**src/rtl/ask_pkg.sv**
```systemverilog
// Shared constants, slicer state encoding and symbol-length helpers for the ASK receiver.
package ask_pkg;

    localparam int CARRIER_PERIOD = 50;
    localparam int BIT_PERIOD     = 5001;
    localparam int FULL_SCALE     = 102;
    localparam int AVG_WINDOWS    = 64;
    localparam int AVG_SHIFT      = $clog2(AVG_WINDOWS);

    localparam int SC_W  = 14;
    localparam int WIN_W = 9;
    localparam int WC_W  = $clog2(CARRIER_PERIOD);
    localparam int ACC_W = 14;

    localparam logic [1:0] MIX_OFF  = 2'b00;
    localparam logic [1:0] MIX_2ASK = 2'b01;
    localparam logic [1:0] MIX_4ASK = 2'b10;
    localparam logic [1:0] MIX_8ASK = 2'b11;

    typedef enum logic [1:0] {
        ST_IDLE,
        ST_SLICE,
        ST_EMIT,
        ST_SHIFT
    } slice_state_t;

    function automatic logic [SC_W-1:0] sym_len(input logic [1:0] k);
        return SC_W'(k) * SC_W'(BIT_PERIOD);
    endfunction

    // Complete carrier windows per symbol; the short tail window is never counted.
    function automatic logic [WIN_W-1:0] win_total(input logic [1:0] k);
        return WIN_W'(sym_len(k) / SC_W'(CARRIER_PERIOD));
    endfunction

endpackage

```
**src/rtl/ask_peak_detector.sv**
```systemverilog
// Per-carrier-window running maximum of the ADC samples, with window-complete pulse and index.
module ask_peak_detector
    import ask_pkg::*;
(
    input  logic             clk,
    input  logic             rst,
    input  logic             restart,
    input  logic [7:0]       adc_data,
    output logic             window_done,
    output logic [7:0]       window_peak,
    output logic [WIN_W-1:0] window_idx
);

    logic [WC_W-1:0] wc;
    logic [7:0]      peak_q;

    // The peak includes the current sample, so the last sample of a window is never lost.
    assign window_peak = (adc_data > peak_q) ? adc_data : peak_q;
    assign window_done = (wc == WC_W'(CARRIER_PERIOD - 1));

    // NOTE: sequential state uses non-blocking assignments only, so every flop sees pre-edge values.
    always_ff @(posedge clk) begin
        if (rst || restart) begin
            wc         <= '0;
            peak_q     <= '0;
            window_idx <= '0;
        end else if (window_done) begin
            wc         <= '0;
            peak_q     <= '0;
            window_idx <= window_idx + WIN_W'(1);
        end else begin
            wc         <= wc + WC_W'(1);
            peak_q     <= window_peak;
        end
    end

endmodule

```
**src/rtl/ask_demodulator.sv**
```systemverilog
// ASK receiver: symbol timer, trailing-window envelope average, threshold slicer and bit serializer.
module ask_demodulator
    import ask_pkg::*;
(
    input  logic       clk,
    input  logic       rst,
    input  logic [7:0] adc_data,
    input  logic [1:0] mix_mode,
    input  logic       sync_start,
    output logic       sym_valid,
    output logic [2:0] sym_data,
    output logic       bit_valid,
    output logic       bit_data,
    output logic [7:0] env_mean
);

    logic [1:0]       mix_q;
    logic [SC_W-1:0]  sc;
    logic [ACC_W-1:0] acc;
    logic             mode_on, mix_changed, restart_req, sym_end, win_restart, acc_en;
    logic             window_done;
    logic [7:0]       window_peak;
    logic [WIN_W-1:0] window_idx;

    slice_state_t state, state_n;
    logic [2:0]   step, step_n;
    logic [1:0]   sym_k, sym_k_n;
    logic [2:0]   sym_reg, sym_reg_n;
    logic         sym_valid_n, bit_valid_n, bit_data_n;
    logic [2:0]   sym_data_n;

    logic [2:0]   lvl_max;
    logic [12:0]  slice_lhs, slice_rhs;
    logic         slice_pass;
    logic [1:0]   bit_idx;

    assign mode_on     = (mix_mode != MIX_OFF);
    assign mix_changed = (mix_mode != mix_q);
    assign restart_req = sync_start || mix_changed;
    // A mode change opens a fresh symbol, so that cycle can never close one.
    assign sym_end     = mode_on && !mix_changed && (sc == sym_len(mix_mode) - SC_W'(1));
    assign win_restart = !mode_on || restart_req || sym_end;
    assign acc_en      = window_done && (window_idx >= win_total(mix_mode) - WIN_W'(AVG_WINDOWS));

    ask_peak_detector u_peak (
        .clk        (clk),
        .rst        (rst),
        .restart    (win_restart),
        .adc_data   (adc_data),
        .window_done(window_done),
        .window_peak(window_peak),
        .window_idx (window_idx)
    );

    always_ff @(posedge clk) begin
        if (rst) begin
            mix_q    <= MIX_OFF;
            sc       <= '0;
            acc      <= '0;
            env_mean <= '0;
        end else begin
            mix_q <= mix_mode;
            sc    <= win_restart ? '0 : sc + SC_W'(1);
            if (sym_end)
                env_mean <= acc[ACC_W-1:AVG_SHIFT];
            if (win_restart)
                acc <= '0;
            else if (acc_en)
                acc <= acc + ACC_W'(window_peak);
        end
    end

    // Threshold test: mean*2*(L-1) >= (2j-1)*FULL_SCALE, evaluated for j = step.
    assign lvl_max    = 3'((4'd1 << sym_k) - 4'd1);
    assign slice_lhs  = 13'(env_mean) * {9'd0, lvl_max, 1'b0};
    assign slice_rhs  = ({9'd0, step, 1'b0} - 13'd1) * 13'(FULL_SCALE);
    assign slice_pass = (slice_lhs >= slice_rhs) && (step <= lvl_max);
    assign bit_idx    = sym_k - 2'd1 - step[1:0];

    always_ff @(posedge clk) begin
        if (rst) begin
            state     <= ST_IDLE;
            step      <= '0;
            sym_k     <= '0;
            sym_reg   <= '0;
            sym_valid <= 1'b0;
            sym_data  <= '0;
            bit_valid <= 1'b0;
            bit_data  <= 1'b0;
        end else begin
            state     <= state_n;
            step      <= step_n;
            sym_k     <= sym_k_n;
            sym_reg   <= sym_reg_n;
            sym_valid <= sym_valid_n;
            sym_data  <= sym_data_n;
            bit_valid <= bit_valid_n;
            bit_data  <= bit_data_n;
        end
    end

    // NOTE: every signal gets a default before the case so no path leaves it unassigned (no latches).
    always_comb begin
        state_n     = state;
        step_n      = step;
        sym_k_n     = sym_k;
        sym_reg_n   = sym_reg;
        sym_valid_n = 1'b0;
        sym_data_n  = sym_data;
        bit_valid_n = 1'b0;
        bit_data_n  = bit_data;

        case (state)
            ST_IDLE: begin
                if (sym_end) begin
                    state_n   = ST_SLICE;
                    step_n    = 3'd1;
                    sym_k_n   = mix_mode;
                    sym_reg_n = '0;
                end
            end
            ST_SLICE: begin
                if (slice_pass)
                    sym_reg_n = step;
                if (step == 3'd7)
                    state_n = ST_EMIT;
                else
                    step_n = step + 3'd1;
            end
            ST_EMIT: begin
                sym_valid_n = 1'b1;
                sym_data_n  = sym_reg;
                state_n     = ST_SHIFT;
                step_n      = '0;
            end
            ST_SHIFT: begin
                bit_valid_n = 1'b1;
                bit_data_n  = sym_reg[bit_idx];
                if (step == 3'(sym_k) - 3'd1)
                    state_n = ST_IDLE;
                else
                    step_n = step + 3'd1;
            end
            default: state_n = ST_IDLE;
        endcase

        // Switching the receiver off drops any symbol still being sliced or shifted out.
        if (!mode_on) begin
            state_n     = ST_IDLE;
            sym_valid_n = 1'b0;
            bit_valid_n = 1'b0;
        end
    end

endmodule
```
**config.mk**
```make
export PLATFORM = ihp-sg13g2
export DESIGN_NAME = ask_demodulator
export DESIGN_NICKNAME = d
export VERILOG_FILES = /design/src/rtl/ask_pkg.sv /design/src/rtl/ask_peak_detector.sv /design/src/rtl/ask_demodulator.sv
export SDC_FILE = /design/constraint.sdc
export NUM_CORES = 1
export LEC_CHECK = 0
export ABC_AREA = 1
export BUFFER_PORTS_ARGS = -buffer_cell sg13g2_buf_4
export CAP_MARGIN = 20
export CORE_UTILIZATION = 65
export DETAILED_ROUTE_END_ITERATION = 10
export PLACE_DENSITY = 0.83
export SLEW_MARGIN = 20
export SYNTH_ARGS = -nofsm -noshare
export SYNTH_HDL_FRONTEND = slang
export SYNTH_SLANG_ARGS = --single-unit
```
**constraint.sdc**
```tcl
create_clock -name clk -period 3.95 [get_ports clk]
set_input_delay 0.1975 -clock clk [delete_from_list [all_inputs] [get_ports clk]]
set_output_delay 0.1975 -clock clk [all_outputs]
set_load 0.01 [all_outputs]
```
== Word-level counts from Yosys, hierarchy flattened ==
Cells that the tools add are included.

* Multiply operators: 3
* Equal/unequal tests: 14
* Divide/modulo/power cells: 1
* Bitwise logic cells: 1
* Reduce and logical (&&, ||, !) cells: 20
* Magnitude comparators: 5
* Muxes and demuxes: 16
* Add/sub/neg operators: 12
* Shifts and indexed selects: 1

{| class="wikitable"
|+ Operators by type and width
! operator !! number
|-
| $mux W3 || 5
|-
| $add A14 B1 Y14 const B || 1
|-
| $add A14 B8 Y14 || 1
|-
| $div A14 B6 Y14 const B || 1
|-
| $eq A14 B14 Y1 || 1
|-
| $mul A2 B13 Y14 const B || 1
|-
| $sub A14 B1 Y14 const B || 1
|-
| $ge A12 B13 Y1 || 1
|-
| $mul A13 B6 Y12 const B || 1
|-
| $ne A2 B2 Y1 const B || 6
|-
| $pmux W3 S4 || 1
|-
| $mul A8 B3 Y11 || 1
|-
| $add A9 B1 Y9 const B || 1
|-
| $ge A9 B9 Y1 || 1
|-
| $reduce_and A3 Y1 || 3
|-
| $sub A9 B7 Y9 const B || 1
|-
| $gt A8 B8 Y1 || 1
|-
| $mux W8 || 1
|-
| $pmux W2 S4 || 1
|-
| $add A6 B1 Y6 const B || 1
|-
| $eq A6 B6 Y1 const B || 1
|-
| $mux W2 || 3
|-
| $pmux W3 S2 || 1
|-
| $reduce_or A2 Y1 || 3
|-
| 23 further kinds || 34
|}

* Output and inout bits: 14
* Bits in registers: 77
* Bits of input ports: 13
* Logic and storage cells: 88

== Longest topological paths before layout ==
Gate-level depths: netlist (run 1).

* Depth after elaboration: 7
* Gate-level depth with buffers: 28
* Mapped depth without buffers: 28

== Cells and area by module ==
A second synthesis (run 1) with hierarchy kept.

* Cells, all modules: 694
* Area, all modules: 9200.5 µm²

{| class="wikitable"
|+ Modules (own cells, without submodules)
! module !! times used !! sequential area each (µm²) !! cells an instance !! area each (µm²)
|-
| ask_demodulator || 1 || 2645.4 || 525 || 6881.8
|-
| ask_peak_detector || 1 || 1126.7 || 169 || 2318.7
|}

== Worst setup path after synthesis (run 1) ==
Ideal clock, no wire load.

* Path kind: register to register
* Start point: register u_peak.peak_q[7]
* End point: register acc[13]
* Cell stages (with the launch flop): 24
* Clock period less this slack: 1.941 ns
* Path slack: 2.009 ns
* Path buffers: 1
* Library setup time: 0.120 ns
* Arrival: 1.822 ns
* Data required time: 3.830 ns
* Cells stage by stage: dfrbpq_1 -> xnor2_1 -> nand3_1 -> nor2_2 -> nand2_2 -> nand2_2 -> nand2_2 -> buf_8 -> nand2_2 -> nand3_1 -> o21ai_1 -> nand2_2 -> nand2_2 -> nand2_2 -> nand2_2 -> nand3_1 -> nand2_2 -> nand2_2 -> nand2_2 -> nand3_1 -> nor2_2 -> nand2_2 -> nand2_2 -> nor2b_2

* Longest elaborated chain between the ends: 3

{| class="wikitable"
|+ Ends and longest elaborated chain
! item !! line !! source
|-
| start: declaration || ask_peak_detector.sv:15 || <nowiki>logic [7:0] peak_q;</nowiki>
|-
| start signal: assignment || ask_peak_detector.sv:33 || <nowiki>peak_q <= window_peak;</nowiki>
|-
| $gt A8 B8 Y1 || ask_peak_detector.sv:18 || <nowiki>assign window_peak = (adc_data > peak_q) ? adc_data : peak_q;</nowiki>
|-
| $mux W8 (*) || ask_peak_detector.sv:18 ||
|-
| $add A14 B8 Y14 (*) || ask_demodulator.sv:69 || <nowiki>acc <= acc + ACC_W'(window_peak);</nowiki>
|-
| end signal: assignment || ask_demodulator.sv:69 ||
|-
| end: declaration || ask_demodulator.sv:19 || <nowiki>logic [ACC_W-1:0] acc;</nowiki>
|}

Mark *: on every way between the ends. The rest lies on a longest branch, timed or not.
A chain may end at the register's enable or synchronous reset.

== Final worst setup path (run 1) ==
* Start point: register sym_k[1]
* End point: register sym_reg[0]

* Longest elaborated chain between the ends: 7
* Elaborated cells between the ends (all ways): 8
* Classes of those cells: add/sub: 1; mul: 1; order compare: 2; eq/ne: 1; shift: 1; reduce/logical: 2

{| class="wikitable"
|+ Ends and longest elaborated chain
! item !! line !! source
|-
| start: declaration || ask_demodulator.sv:27 || <nowiki>logic [1:0] sym_k, sym_k_n;</nowiki>
|-
| start signal: assignment || ask_demodulator.sv:93 || <nowiki>sym_k <= sym_k_n;</nowiki>
|-
| $shl A1 B2 Y3 (*) || ask_demodulator.sv:74 || <nowiki>assign lvl_max = 3'((4'd1 << sym_k) - 4'd1);</nowiki>
|-
| $sub A3 B1 Y3 (*) || ask_demodulator.sv:74 ||
|-
| $mul A8 B3 Y11 || ask_demodulator.sv:75 || <nowiki>assign slice_lhs = 13'(env_mean) * {9'd0, lvl_max, 1'b0};</nowiki>
|-
| $ge A12 B13 Y1 || ask_demodulator.sv:77 || <nowiki>assign slice_pass = (slice_lhs >= slice_rhs) && (step <= lvl_max);</nowiki>
|-
| $logic_and A1 B1 Y1 (*) || ask_demodulator.sv:77 ||
|-
| $ne A2 B2 Y1 (no line) (*) || -- ||
|-
| $reduce_and A3 Y1 (no line) (*) || -- ||
|-
| end signal: assignment || ask_demodulator.sv:94 || <nowiki>sym_reg <= sym_reg_n;</nowiki>
|-
| end: declaration || ask_demodulator.sv:28 || <nowiki>logic [2:0] sym_reg, sym_reg_n;</nowiki>
|}

Marked as above.

==> run_results.csv, run 1 <==
group,metric,value,unit
status,status,"complete, but fails checks",
status,violations,"max-fanout violations",
clock_network,hold_buffers,0,
die,start_util,66.28,%
setup_path,crit_slowest_cell,"dfrbpq_1",
die,ios,27,
power,p_total,1.641,mW
finish,n_antenna_cell,0,
clock_network,cts-buffers-inserted,17,
synth,yosysWarnings,1,
setup_path,crit_top_cell,"nand2_2",
finish,drive_gt1_share,9.240,%
global_routing,grtUsagemetal4,0.2511,%
timing,min_period_over_period,61.05,%
die,die_h,154.0,microns
drt,vias,4824,
clock_network,cts_buffer_depth,2,
die,num_rows,31,
die,core,13890,sq um
placement,post-place-cells,835,
timing,tightest_slew,0.3989,ns
synth,yosysTopAreaCellShare,40.97,%
setup_path,rr_worst_depth,26,
timing,slew_violations,0,
timing,fmax,414.7,MHz
finish,final_cells,855,
power,power-per-cell-area,156.1,nW/um^2
synth,syn_avg_cell_area,12.56,sq um
min_path,hold_path.class,"input pin to flop",
global_routing,antenna_found_initial,0,
global_routing,grtUsageTotal,9.248,%
placement,io_buffers,26,
placement,place_congestion,0.4633,
setup_path,worstSetupPathType,"flop to flop",
clock_network,post-cts-setup-buffers,0,
global_routing,grt_pass1_wl,26210,microns
global_routing,grt_max_degree,17,
global_routing,grt_pass1_vias,4616,
setup_path,worstPathRequired,4.16,ns
setup_path,crit_fanout,7,
clock_network,clock-root-buffer,"buf_4",
placement,dp_slack,1.431,ns
finish,layout.nets,867,
die,die_area,23720,sq um
timing,skew,0.005122,ns
global_routing,grt_util_metal2,24.53,%
drt,drt_iter0_markers,398,
synth,syn_area,9208,sq um
global_routing,busiest_layer,"Metal2",
synth,ys_seq_area_share,40.97,%
timing,final-setup-viol-count,0,
clock_network,htreeDepth,4,
setup_path,max_stage_delay,0.24,ns
finish,largest_registers,"acc x14, sc x14, u_peak.window_idx x9",
drt,drcViolationCount,0,
synth,syn_inst,733,
drt,firstDrtPassIters,5,
timing,max-slew-margin-rel,84.09,%
timing,final.setup.worst_slack,1.538,ns
clock_network,cts.repair.resized,0,
drt,routed_via_density,5.642,
setup_path,critPathBufInv,2,
timing,finalSetupTns,0,ns
synth,synth_cell_types,29,
clock_network,clock_latency,0.33,ns
timing,hold_violations,0,
clock_network,path_clk_slew,0.03,ns
timing,hold_slack,0.02516,ns
timing,period_needed,2.412,ns
clock_network,cts.sinks,77,
flow_run,cap_violations,0,
drt,ant_nets,0,
placement,hpwl,12560,microns
timing,rsz0062_at_grt,"no",
finish,syn_to_final_growth,14.15,%
global_routing,grt-ovfl-total,0,
setup_path,arrival,2.62,ns
setup_path,cp-start-kind,"flop",
synth,ys_seq_elements,77,
die,num_tap_cells,0,
timing,drv_fanout,1,
setup_path,crit_cells,26,
min_path,hold_depth,2,
setup_path,endpoint_kind,"flop",
global_routing,grtUsagemetal3,13.56,%
power,vdd_ir_drop_max,0.004509,V
setup_path,cpLargestDelayFamily,"simple AND/OR/NAND/NOR gates",
drt,wl,15720,microns
synth,yosysTopAreaCell,"dfrbpq_1",
drt,wire_per_inst,18.39,microns
die,fp.dieW,154.0,microns
synth,yosys-top-cells-area,"dfrbpq_1 (41%), nand2_1 (9.9%), nor2_1 (8.3%)",
power,p_leak,263.1,nW
clock_network,cts_tree,"built",
[per-layer routing]
metal | vias to the layer above | wire, microns
Metal5 | - | 34
Metal2 | 2091 | 8379
Metal3 | 176 | 6464
Metal1 | 2552 | -
Metal4 | 5 | 845
[logic make-up (layout without fill, tap and decap cells)]
| family | after synthesis | count (layout) | share of synthesized area [%] |
|---|---|---|---|
| other | 1 | 77 | 0.07882 |
| AOI/OAI and AO/OA | 115 | 115 | 11.60 |
| xor gates and xnor gates | 32 | 32 | 5.044 |
| DFF | 77 | 77 | 40.97 |
| buffers and inverters | 127 | 173 | 8.256 |
| and+or+nand+nor | 381 | 381 | 34.05 |
[stage by stage]
stage | util (%) | cell area, sq um
after floorplan | - | 9760
after global placement | 72.72 | 10100
after detailed placement | 72.72 | 10100
after CTS | 75.66 | 10510
after global routing | 75.66 | 10510
final | 75.66 | 10510
[cell usage after synthesis, drive strengths merged]
cell	count
nand2	149
inv	110
nor2	110
dfrbpq	77
o21ai	57
a21oi	49
nor3	37
nand3	31
xnor2	26
nor2b	19
nand2b	18
buf	17
nor4	8
a22oi	7
xor2	6
nand4	4
and2	3
a21o	2
or2	1
or3	1
tiehi	1
[cell type report]
type,count,area (sq um)
Fill cell,642,3382
Sequential cell,77,3772
Clock inverter,3,16.33
Multi-Input combinational cell,528,4668
Inverter,110,602.4
Tie cell,77,558.8
Timing Repair Buffer,43,500.8
Clock buffer,17,391.9
[power breakdown]
| group | switching [mW] | total, mW | internal, mW |
|---|---|---|---|
| Sequential | 0.00134 | 1.06 | 1.06 |
| Combinational | 0.0463 | 0.0703 | 0.0239 |
| Clock | 0.205 | 0.512 | 0.307 |
| Total | 0.252 | 1.64 | 1.39 |
[worst paths after layout]
kind | end | startpoint | slack [ns]
setup / recovery | sym_reg[0] | sym_k[1] | 1.54
hold reg to reg | u_peak.wc[0] | u_peak.wc[0] | 0.29
hold / removal | mix_q[1] | rst | 0.03
setup reg to reg | sym_reg[0] | sym_k[1] | 1.54
[layout by cell type (no fill, tap or decap), types with 4 or more instances in the layout]
| cell type | count |
|---|---|
| a21oi_1 | 48 |
| nor2b_1 | 15 |
| nor2_2 | 5 |
| xnor2_1 | 26 |
| o21ai_1 | 57 |
| dfrbpq_1 | 77 |
| inv_1 | 111 |
| nand3_1 | 31 |
| nor4_1 | 8 |
| buf_8 | 16 |
| tiehi | 77 |
| nand2_1 | 126 |
| nand2_2 | 23 |
| a22oi_1 | 7 |
| buf_1 | 17 |
| buf_4 | 27 |
| nand4_1 | 4 |
| xor2_1 | 6 |
| nor3_1 | 36 |
| nor2b_2 | 4 |
| nor2_1 | 105 |
| nand2b_1 | 18 |
[worst register-to-register path: stages (launching register included)]
cell      delay, ns
dfrbpq_1       0.24
buf_1          0.19
nand2_2        0.16
nor2_2         0.10
inv_2          0.05
nand2_2        0.03
nand2_1        0.05
nand2_1        0.05
nand3_1        0.15
o21ai_1        0.19
nand2_2        0.10
nand2_2        0.05
nand2_1        0.06
nand2_2        0.05
nand2_2        0.05
nand2_1        0.05
nand2_2        0.07
nand2_2        0.05
xor2_1         0.12
nor2_1         0.05
nor2_1         0.06
nand2_1        0.06
nand2_1        0.05
nand2_2        0.08
nand3_1        0.06
nand2_1        0.08
nor2b_1        0.06
No activity file was read; power rests on OpenSTA's default activity.
==> run 2: changes to the inputs <==
--- a/config.mk
+++ b/config.mk
@@ -8,9 +8,9 @@
 export ABC_AREA = 1
 export BUFFER_PORTS_ARGS = -buffer_cell sg13g2_buf_4
 export CAP_MARGIN = 20
-export CORE_UTILIZATION = 65
+export CORE_UTILIZATION = 62
 export DETAILED_ROUTE_END_ITERATION = 10
-export PLACE_DENSITY = 0.83
+export PLACE_DENSITY = 0.8
 export SLEW_MARGIN = 20
 export SYNTH_ARGS = -nofsm -noshare
 export SYNTH_HDL_FRONTEND = slang
==> constraint.sdc (replaced) <==
create_clock -name clk -period 2.45 [get_ports clk]
set_input_delay 0.1225 -clock clk [delete_from_list [all_inputs] [get_ports clk]]
set_output_delay 0.1225 -clock clk [all_outputs]
set_load 0.01 [all_outputs]
==> run 2 against run 1 <==
Effect of this change: flip-flop and latch count stayed put; final area is 1.4% higher; sequential power is 61% higher; fmax is 4.8% higher; register-to-register slack worse by 1.4 ns; die area is 3.7% higher; critical path type unchanged; first-iteration DRC count is 26% lower; sequential share of layout area is 0.51 points lower; clock-buffer cell count stayed put; global-route usage is 0.35 points lower; via count is 1.5% lower; clock skew is 0.0022 ns higher; the run still ends with max-fanout violations unresolved.
==> run_results.csv, run 2 (synthesis gave the netlist of run 1 again) <==
group,metric,value,unit
timing,drv_fanout,1,
drt,firstDrtPassIters,4,
global_routing,antenna_found_initial,0,
flow_run,cap_violations,0,
timing,final.setup.worst_slack,0.1495,ns
die,ios,27,
timing,min_period_over_period,93.90,%
setup_path,timing.rr.start,"u_peak.peak_q[7]",
clock_network,cts.sinks,77,
die,core,14230,sq um
finish,syn_to_final_growth,15.78,%
finish,final_cells,873,
placement,io_buffers,26,
placement,dp_slack,0.1792,ns
timing,max-slew-margin-rel,86.68,%
clock_network,cts-buffers-inserted,17,
timing,fmax,434.7,MHz
drt,vias,4753,
finish,drive_gt1_share,9.622,%
min_path,hold_start,"mix_mode[0]",
power,pwr-share-comb,4.6,%
die,start_util,64.71,%
min_path,hold_path.class,"input pin to flop",
finish,layout_commonest_cell,"nand2_1",
timing,skew,0.007285,ns
power,p_int,2.245,mW
power,power-per-cell-area,249.6,nW/um^2
setup_path,r2r_setup_slack,0.15,ns
clock_network,path_clk_slew,0.03,ns
timing,tightest_slew,0.3339,ns
status,status,"complete, but fails checks",
power,p_leak,275.6,nW
global_routing,grt-ovfl-total,0,
finish,design_area,10660,sq um
drt,wire_per_inst,17.68,microns
global_routing,grt_max_degree,17,
setup_path,max_stage_delay,0.22,ns
setup_path,crit_slowest_cell,"dfrbpq_1",
timing,period_needed,2.300,ns
timing,hold_slack,0.03238,ns
setup_path,crit_top_cell,"buf_1",
drt,drt_iter0_markers,293,
setup_path,cp-start-kind,"flop",
power,p_total,2.661,mW
placement,place_congestion,0.4612,
die,num_rows,31,
placement,placed_area,10130,sq um
timing,rsz0062_at_grt,"yes",
power,vdd_ir_drop_max,0.003079,V
placement,post-place-cells,838,
power,p_clk_share,31.2,%
finish,layout_common_cells,"nand2_1 (126), inv_1 (111), nor2_1 (104)",
finish,post-route-util,74.92,%
global_routing,grt_pass1_vias,4525,
clock_network,cts_buffer_depth,2,
power,p_switching,415.3,uW
drt,ant_nets,0,
drt,wl,15430,microns
clock_network,htreeDepth,4,
finish,largest_registers,"acc x14, sc x14, u_peak.window_idx x9",
die,fp.dieW,156.9,microns
die,die_h,156.9,microns
setup_path,crit_fanout,5,
timing,final-setup-viol-count,0,
clock_network,clock-root-buffer,"buf_4",
drt,drcViolationCount,0,
timing,slew_violations,0,
timing,finalSetupTns,0,ns
setup_path,worstPathRequired,2.65,ns
setup_path,crit_chain,"xnor2_1 > nand3_1 > nor2_2 > nand3_1 > nand2_2 > buf_2 > nor2_1 > a21oi_2 > xnor2_1 > buf_1 > buf_1 > buf_1 > buf_1 > buf_1 > buf_1 > buf_1 > buf_1 > buf_1 > buf_1 > buf_1 > xnor2_1 > a21oi_1",
drt,routed_via_density,5.444,
timing,hold_violations,0,
finish,layout.nets,885,
global_routing,grtUsageTotal,8.903,%
placement,hpwl,12230,microns
power,p_sw_share,15.61,%
setup_path,worstSetupPathType,"flop to flop",
clock_network,clock_latency,0.33,ns
power,pwr-share-seq,64.1,%
global_routing,grt_pass1_wl,26070,microns
setup_path,endpoint_kind,"flop",
setup_path,arrival,2.50,ns
status,violations,"max-fanout violations",
setup_path,setup.worst_path.start,"u_peak.peak_q[7]",
finish,n_antenna_cell,0,
die,die_area,24610,sq um
clock_network,cts_tree,"built",
die,num_tap_cells,0,
## run 2: repair_timing
item                                   in CTS  in global routing
endpoints found under the hold margin       4                  0
setup endpoints to repair                   0                  8
setup buffers                               0                 14
resized for setup                           0                  3
hold buffers                                1                  0
## run 2: critical path: cells and delay by family (launching register included)
family                 cells  cell delay [ns]
AO/OA/AOI/OAI              2             0.16
XOR/XNOR                   3             0.34
buffers and inverters     12             0.87
flip-flops                 1             0.22
AND/OR/NAND/NOR            5             0.58
## run 2: routing by layer
metal	wire length [microns]	global-route usage, %
Metal4	498	0
Metal2	8485	23.59
Metal3	6451	13.17
Metal5	0	0
## run 2: cell type report
type / count / area, sq um
clock buffer: 17 / 391.9
inverter: 110 / 602.4
clock inverter: 3 / 16.33
timing repair buffer: 61 / 647.7
sequential: 77 / 3772
multi-input combinational: 528 / 4672
fill: 671 / 3569
tie: 77 / 558.8
## run 2: path summary, 6_finish.rpt
path	to	cells past startpoint
min reg2reg	sc[0]	1
max	acc[2]	22
min	sym_k[0]	3
max reg2reg	acc[2]	22
## run 2: power groups by stage
stage | Combinational [mW] | Sequential, mW | Clock [mW]
final | 0.124 | 1.71 | 0.830
after global routing | 0.139 | 1.71 | 0.902
after CTS | 0.112 | 1.71 | 0.846
after detailed placement | 0.110 | 1.72 | 0
after global placement | 0.106 | 1.72 | 0
after floorplan | 0.0816 | 1.72 | 0
==> run 3: changes to the inputs <==
--- a/config.mk
+++ b/config.mk
@@ -9,9 +9,11 @@
 export BUFFER_PORTS_ARGS = -buffer_cell sg13g2_buf_4
 export CAP_MARGIN = 20
 export CORE_UTILIZATION = 62
+export CTS_BUF_LIST = sg13g2_buf_16
 export DETAILED_ROUTE_END_ITERATION = 10
 export PLACE_DENSITY = 0.8
 export SLEW_MARGIN = 20
 export SYNTH_ARGS = -nofsm -noshare
 export SYNTH_HDL_FRONTEND = slang
 export SYNTH_SLANG_ARGS = --single-unit
+export TNS_END_PERCENT = 20
==> run 3 against run 2 <==
Effect of this change: the flow still finishes with violations (max-fanout violations); utilization up 2.6 points; total power up 22%; fmax down 1.2%; first-iteration DRC count down 6.8%; clock skew up 0.0050 ns; routed wire length up 3.0%; combinational power about the same; final area up 3.5%; global-route usage up 0.17 points; via count up 1.2%; flip-flop and latch count unchanged; sequential share of layout area down 1.2 points.
==> run_results.csv, run 3 (synthesis gave the netlist of run 1 again) <==
group,metric,value,unit
die,ios,27,
finish,layout.nets,885,
drt,firstDrtPassIters,5,
setup_path,rr_worst_depth,22,
drt,drt_iter0_markers,273,
power,p_sw_share,15.24,%
timing,hold_slack,0.06134,ns
die,fp.dieW,156.9,microns
placement,hpwl,12230,microns
finish,n_antenna_cell,0,
setup_path,max_stage_delay,0.21,ns
placement,place_congestion,0.4612,
setup_path,endpoint,"acc[2]",
die,core,14230,sq um
setup_path,crit_top_cell,"buf_1",
power,pwr-share-seq,52.6,%
power,p_clk_share,43.6,%
setup_path,arrival,2.41,ns
die,start_util,64.71,%
min_path,hold_path.class,"input pin to flop",
clock_network,cts.sinks,77,
finish,layout_commonest_cell,"nand2_1",
setup_path,crit_chain,"xnor2_1 > nand3_1 > nor2_2 > nand3_1 > nand2_2 > buf_1 > nor2_1 > a21oi_2 > xnor2_1 > buf_1 > buf_1 > buf_1 > buf_1 > buf_1 > buf_1 > buf_1 > buf_1 > buf_1 > buf_1 > buf_1 > xnor2_1 > a21oi_1",
placement,placed_area,10130,sq um
setup_path,cpLargestDelayFamily,"buffers and inverters",
setup_path,timing.rr.start,"u_peak.peak_q[7]",
drt,drcViolationCount,0,
clock_network,cts_buffer_depth,2,
power,power-per-cell-area,294.8,nW/um^2
global_routing,grt-ovfl-total,0,
finish,multi_input_area,4672,sq um
min_path,hold_start,"rst",
clock_network,cts-buffers-inserted,17,
clock_network,htreeDepth,4,
timing,tightest_slew,0.3329,ns
setup_path,worstSetupPathType,"flop to flop",
drt,routed_via_density,5.509,
clock_network,cts_tree,"built",
clock_network,clock-root-buffer,"buf_16",
finish,design_area,11030,sq um
timing,min_period_over_period,95.04,%
status,violations,"max-fanout violations",
finish,layout_common_cells,"nand2_1 (126), inv_1 (111), nor2_1 (104)",
die,die_area,24610,sq um
timing,drv_fanout,1,
setup_path,crit_slowest_cell,"dfrbpq_1",
setup_path,r2r_setup_slack,0.12,ns
timing,max-slew-margin-rel,86.72,%
timing,rsz0062_at_grt,"yes",
timing,period_needed,2.329,ns
finish,seq_area,3772,sq um
status,status,"complete, but fails checks",
drt,wire_per_inst,18.21,microns
power,p_int,2.756,mW
power,p_switching,495.8,uW
power,pwr-share-comb,3.8,%
flow_run,cap_violations,0,
clock_network,path_clk_slew,0.02,ns
timing,hold_violations,0,
global_routing,grtUsageTotal,9.074,%
clock_network,clock_latency,0.22,ns
global_routing,antenna_found_initial,0,
setup_path,setup.worst_path.start,"u_peak.peak_q[7]",
setup_path,crit_cells,22,
die,die_h,156.9,microns
setup_path,endpoint_kind,"flop",
die,num_rows,31,
setup_path,critPathBufInv,12,
finish,largest_registers,"acc x14, sc x14, u_peak.window_idx x9",
power,vdd_ir_drop_max,0.004568,V
drt,vias,4809,
timing,fmax,429.5,MHz
setup_path,crit_fanout,5,
global_routing,grt_pass1_wl,26480,microns
timing,final-setup-viol-count,0,
drt,wl,15900,microns
global_routing,grt_max_degree,17,
power,p_total,3.252,mW
global_routing,grt_pass1_vias,4542,
finish,fillers,642,
timing,skew,0.01233,ns
setup_path,cp-start-kind,"flop",
die,num_tap_cells,0,
drt,ant_nets,0,
timing,slew_violations,0,
power,p_leak,264.5,nW
setup_path,worstPathRequired,2.53,ns
placement,io_buffers,26,
finish,syn_to_final_growth,19.78,%
setup_path,r2r_end,"acc[2]",
finish,drive_gt1_share,9.507,%
## run 3: worst min path at each step
stage / end / slack (ns) / cells past startpoint
global route: step[2] / 0.06 / 2
floorplan: u_peak.wc[0] / 0.26 / 1
CTS: step[2] / 0.05 / 2
finish: step[2] / 0.06 / 2
detailed placement: mix_q[1] / 0.28 / 2
global placement: u_peak.wc[0] / 0.27 / 1
## run 3: final cells by class
class                           instances  share of cell area (%)
Clock buffer                           17                   6.991
Clock inverter                          3                  0.1481
Inverter                              110                   5.461
Multi-Input combinational cell        528                   42.36
Sequential cell                        77                   34.20
Tie cell                               77                   5.067
Timing Repair Buffer                   61                   5.774
## run 3: worst reg2reg max path, stage delays in order, from the launching register on
cell and delay [ns]:
dfrbpq_1 0.21, xnor2_1 0.11, nand3_1 0.17, nor2_2 0.11
nand3_1 0.16, nand2_2 0.10, buf_1 0.11, nor2_1 0.05
a21oi_2 0.09, xnor2_1 0.14, buf_1 0.10, buf_1 0.08
buf_1 0.07, buf_1 0.06, buf_1 0.07, buf_1 0.07
buf_1 0.07, buf_1 0.07, buf_1 0.06, buf_1 0.06
buf_1 0.08, xnor2_1 0.10, a21oi_1 0.07
## run 3: power groups by stage
stage / registers [mW] / clock network [mW] / logic, mW
floorplan: 1.72 / 0 / 0.0816
global placement: 1.72 / 0 / 0.106
detailed placement: 1.72 / 0 / 0.110
CTS: 1.71 / 1.44 / 0.111
global route: 1.71 / 1.49 / 0.139
finish: 1.71 / 1.42 / 0.123
## run 3: metrics by stage
stage	worst slack, ns	std cells	setup TNS (ns)	utilization, %
2_1_floorplan	0.5086	809	0	-
3_3_place_gp	0.2896	838	0	71.16
3_5_place_dp	0.1792	838	0	71.16
4_1_cts	0.1263	858	0	76.69
5_1_grt	-0.06738	873	-0.08921	77.51
6_report	0.1215	873	0	77.51
## run 3: metal layers
layer / wire length [microns] / vias to the layer above / track usage, % / part of all wire (%)
Metal5: 25 / - / 0 / 0.16
Metal4: 665 / 3 / 0 / 4.2
Metal1: - / 2588 / - / -
Metal2: 8758 / 2081 / 24.44 / 55
Metal3: 6452 / 137 / 13.11 / 41
## run 3: repair_timing
| item | in CTS | in global routing |
|---|---|---|
| endpoints found under the setup margin | 0 | 9 |
| gates resized for setup | 0 | 3 |
| hold buffers | 0 | 0 |
| hold endpoints to repair | 0 | 0 |
| setup buffers | 0 | 15 |
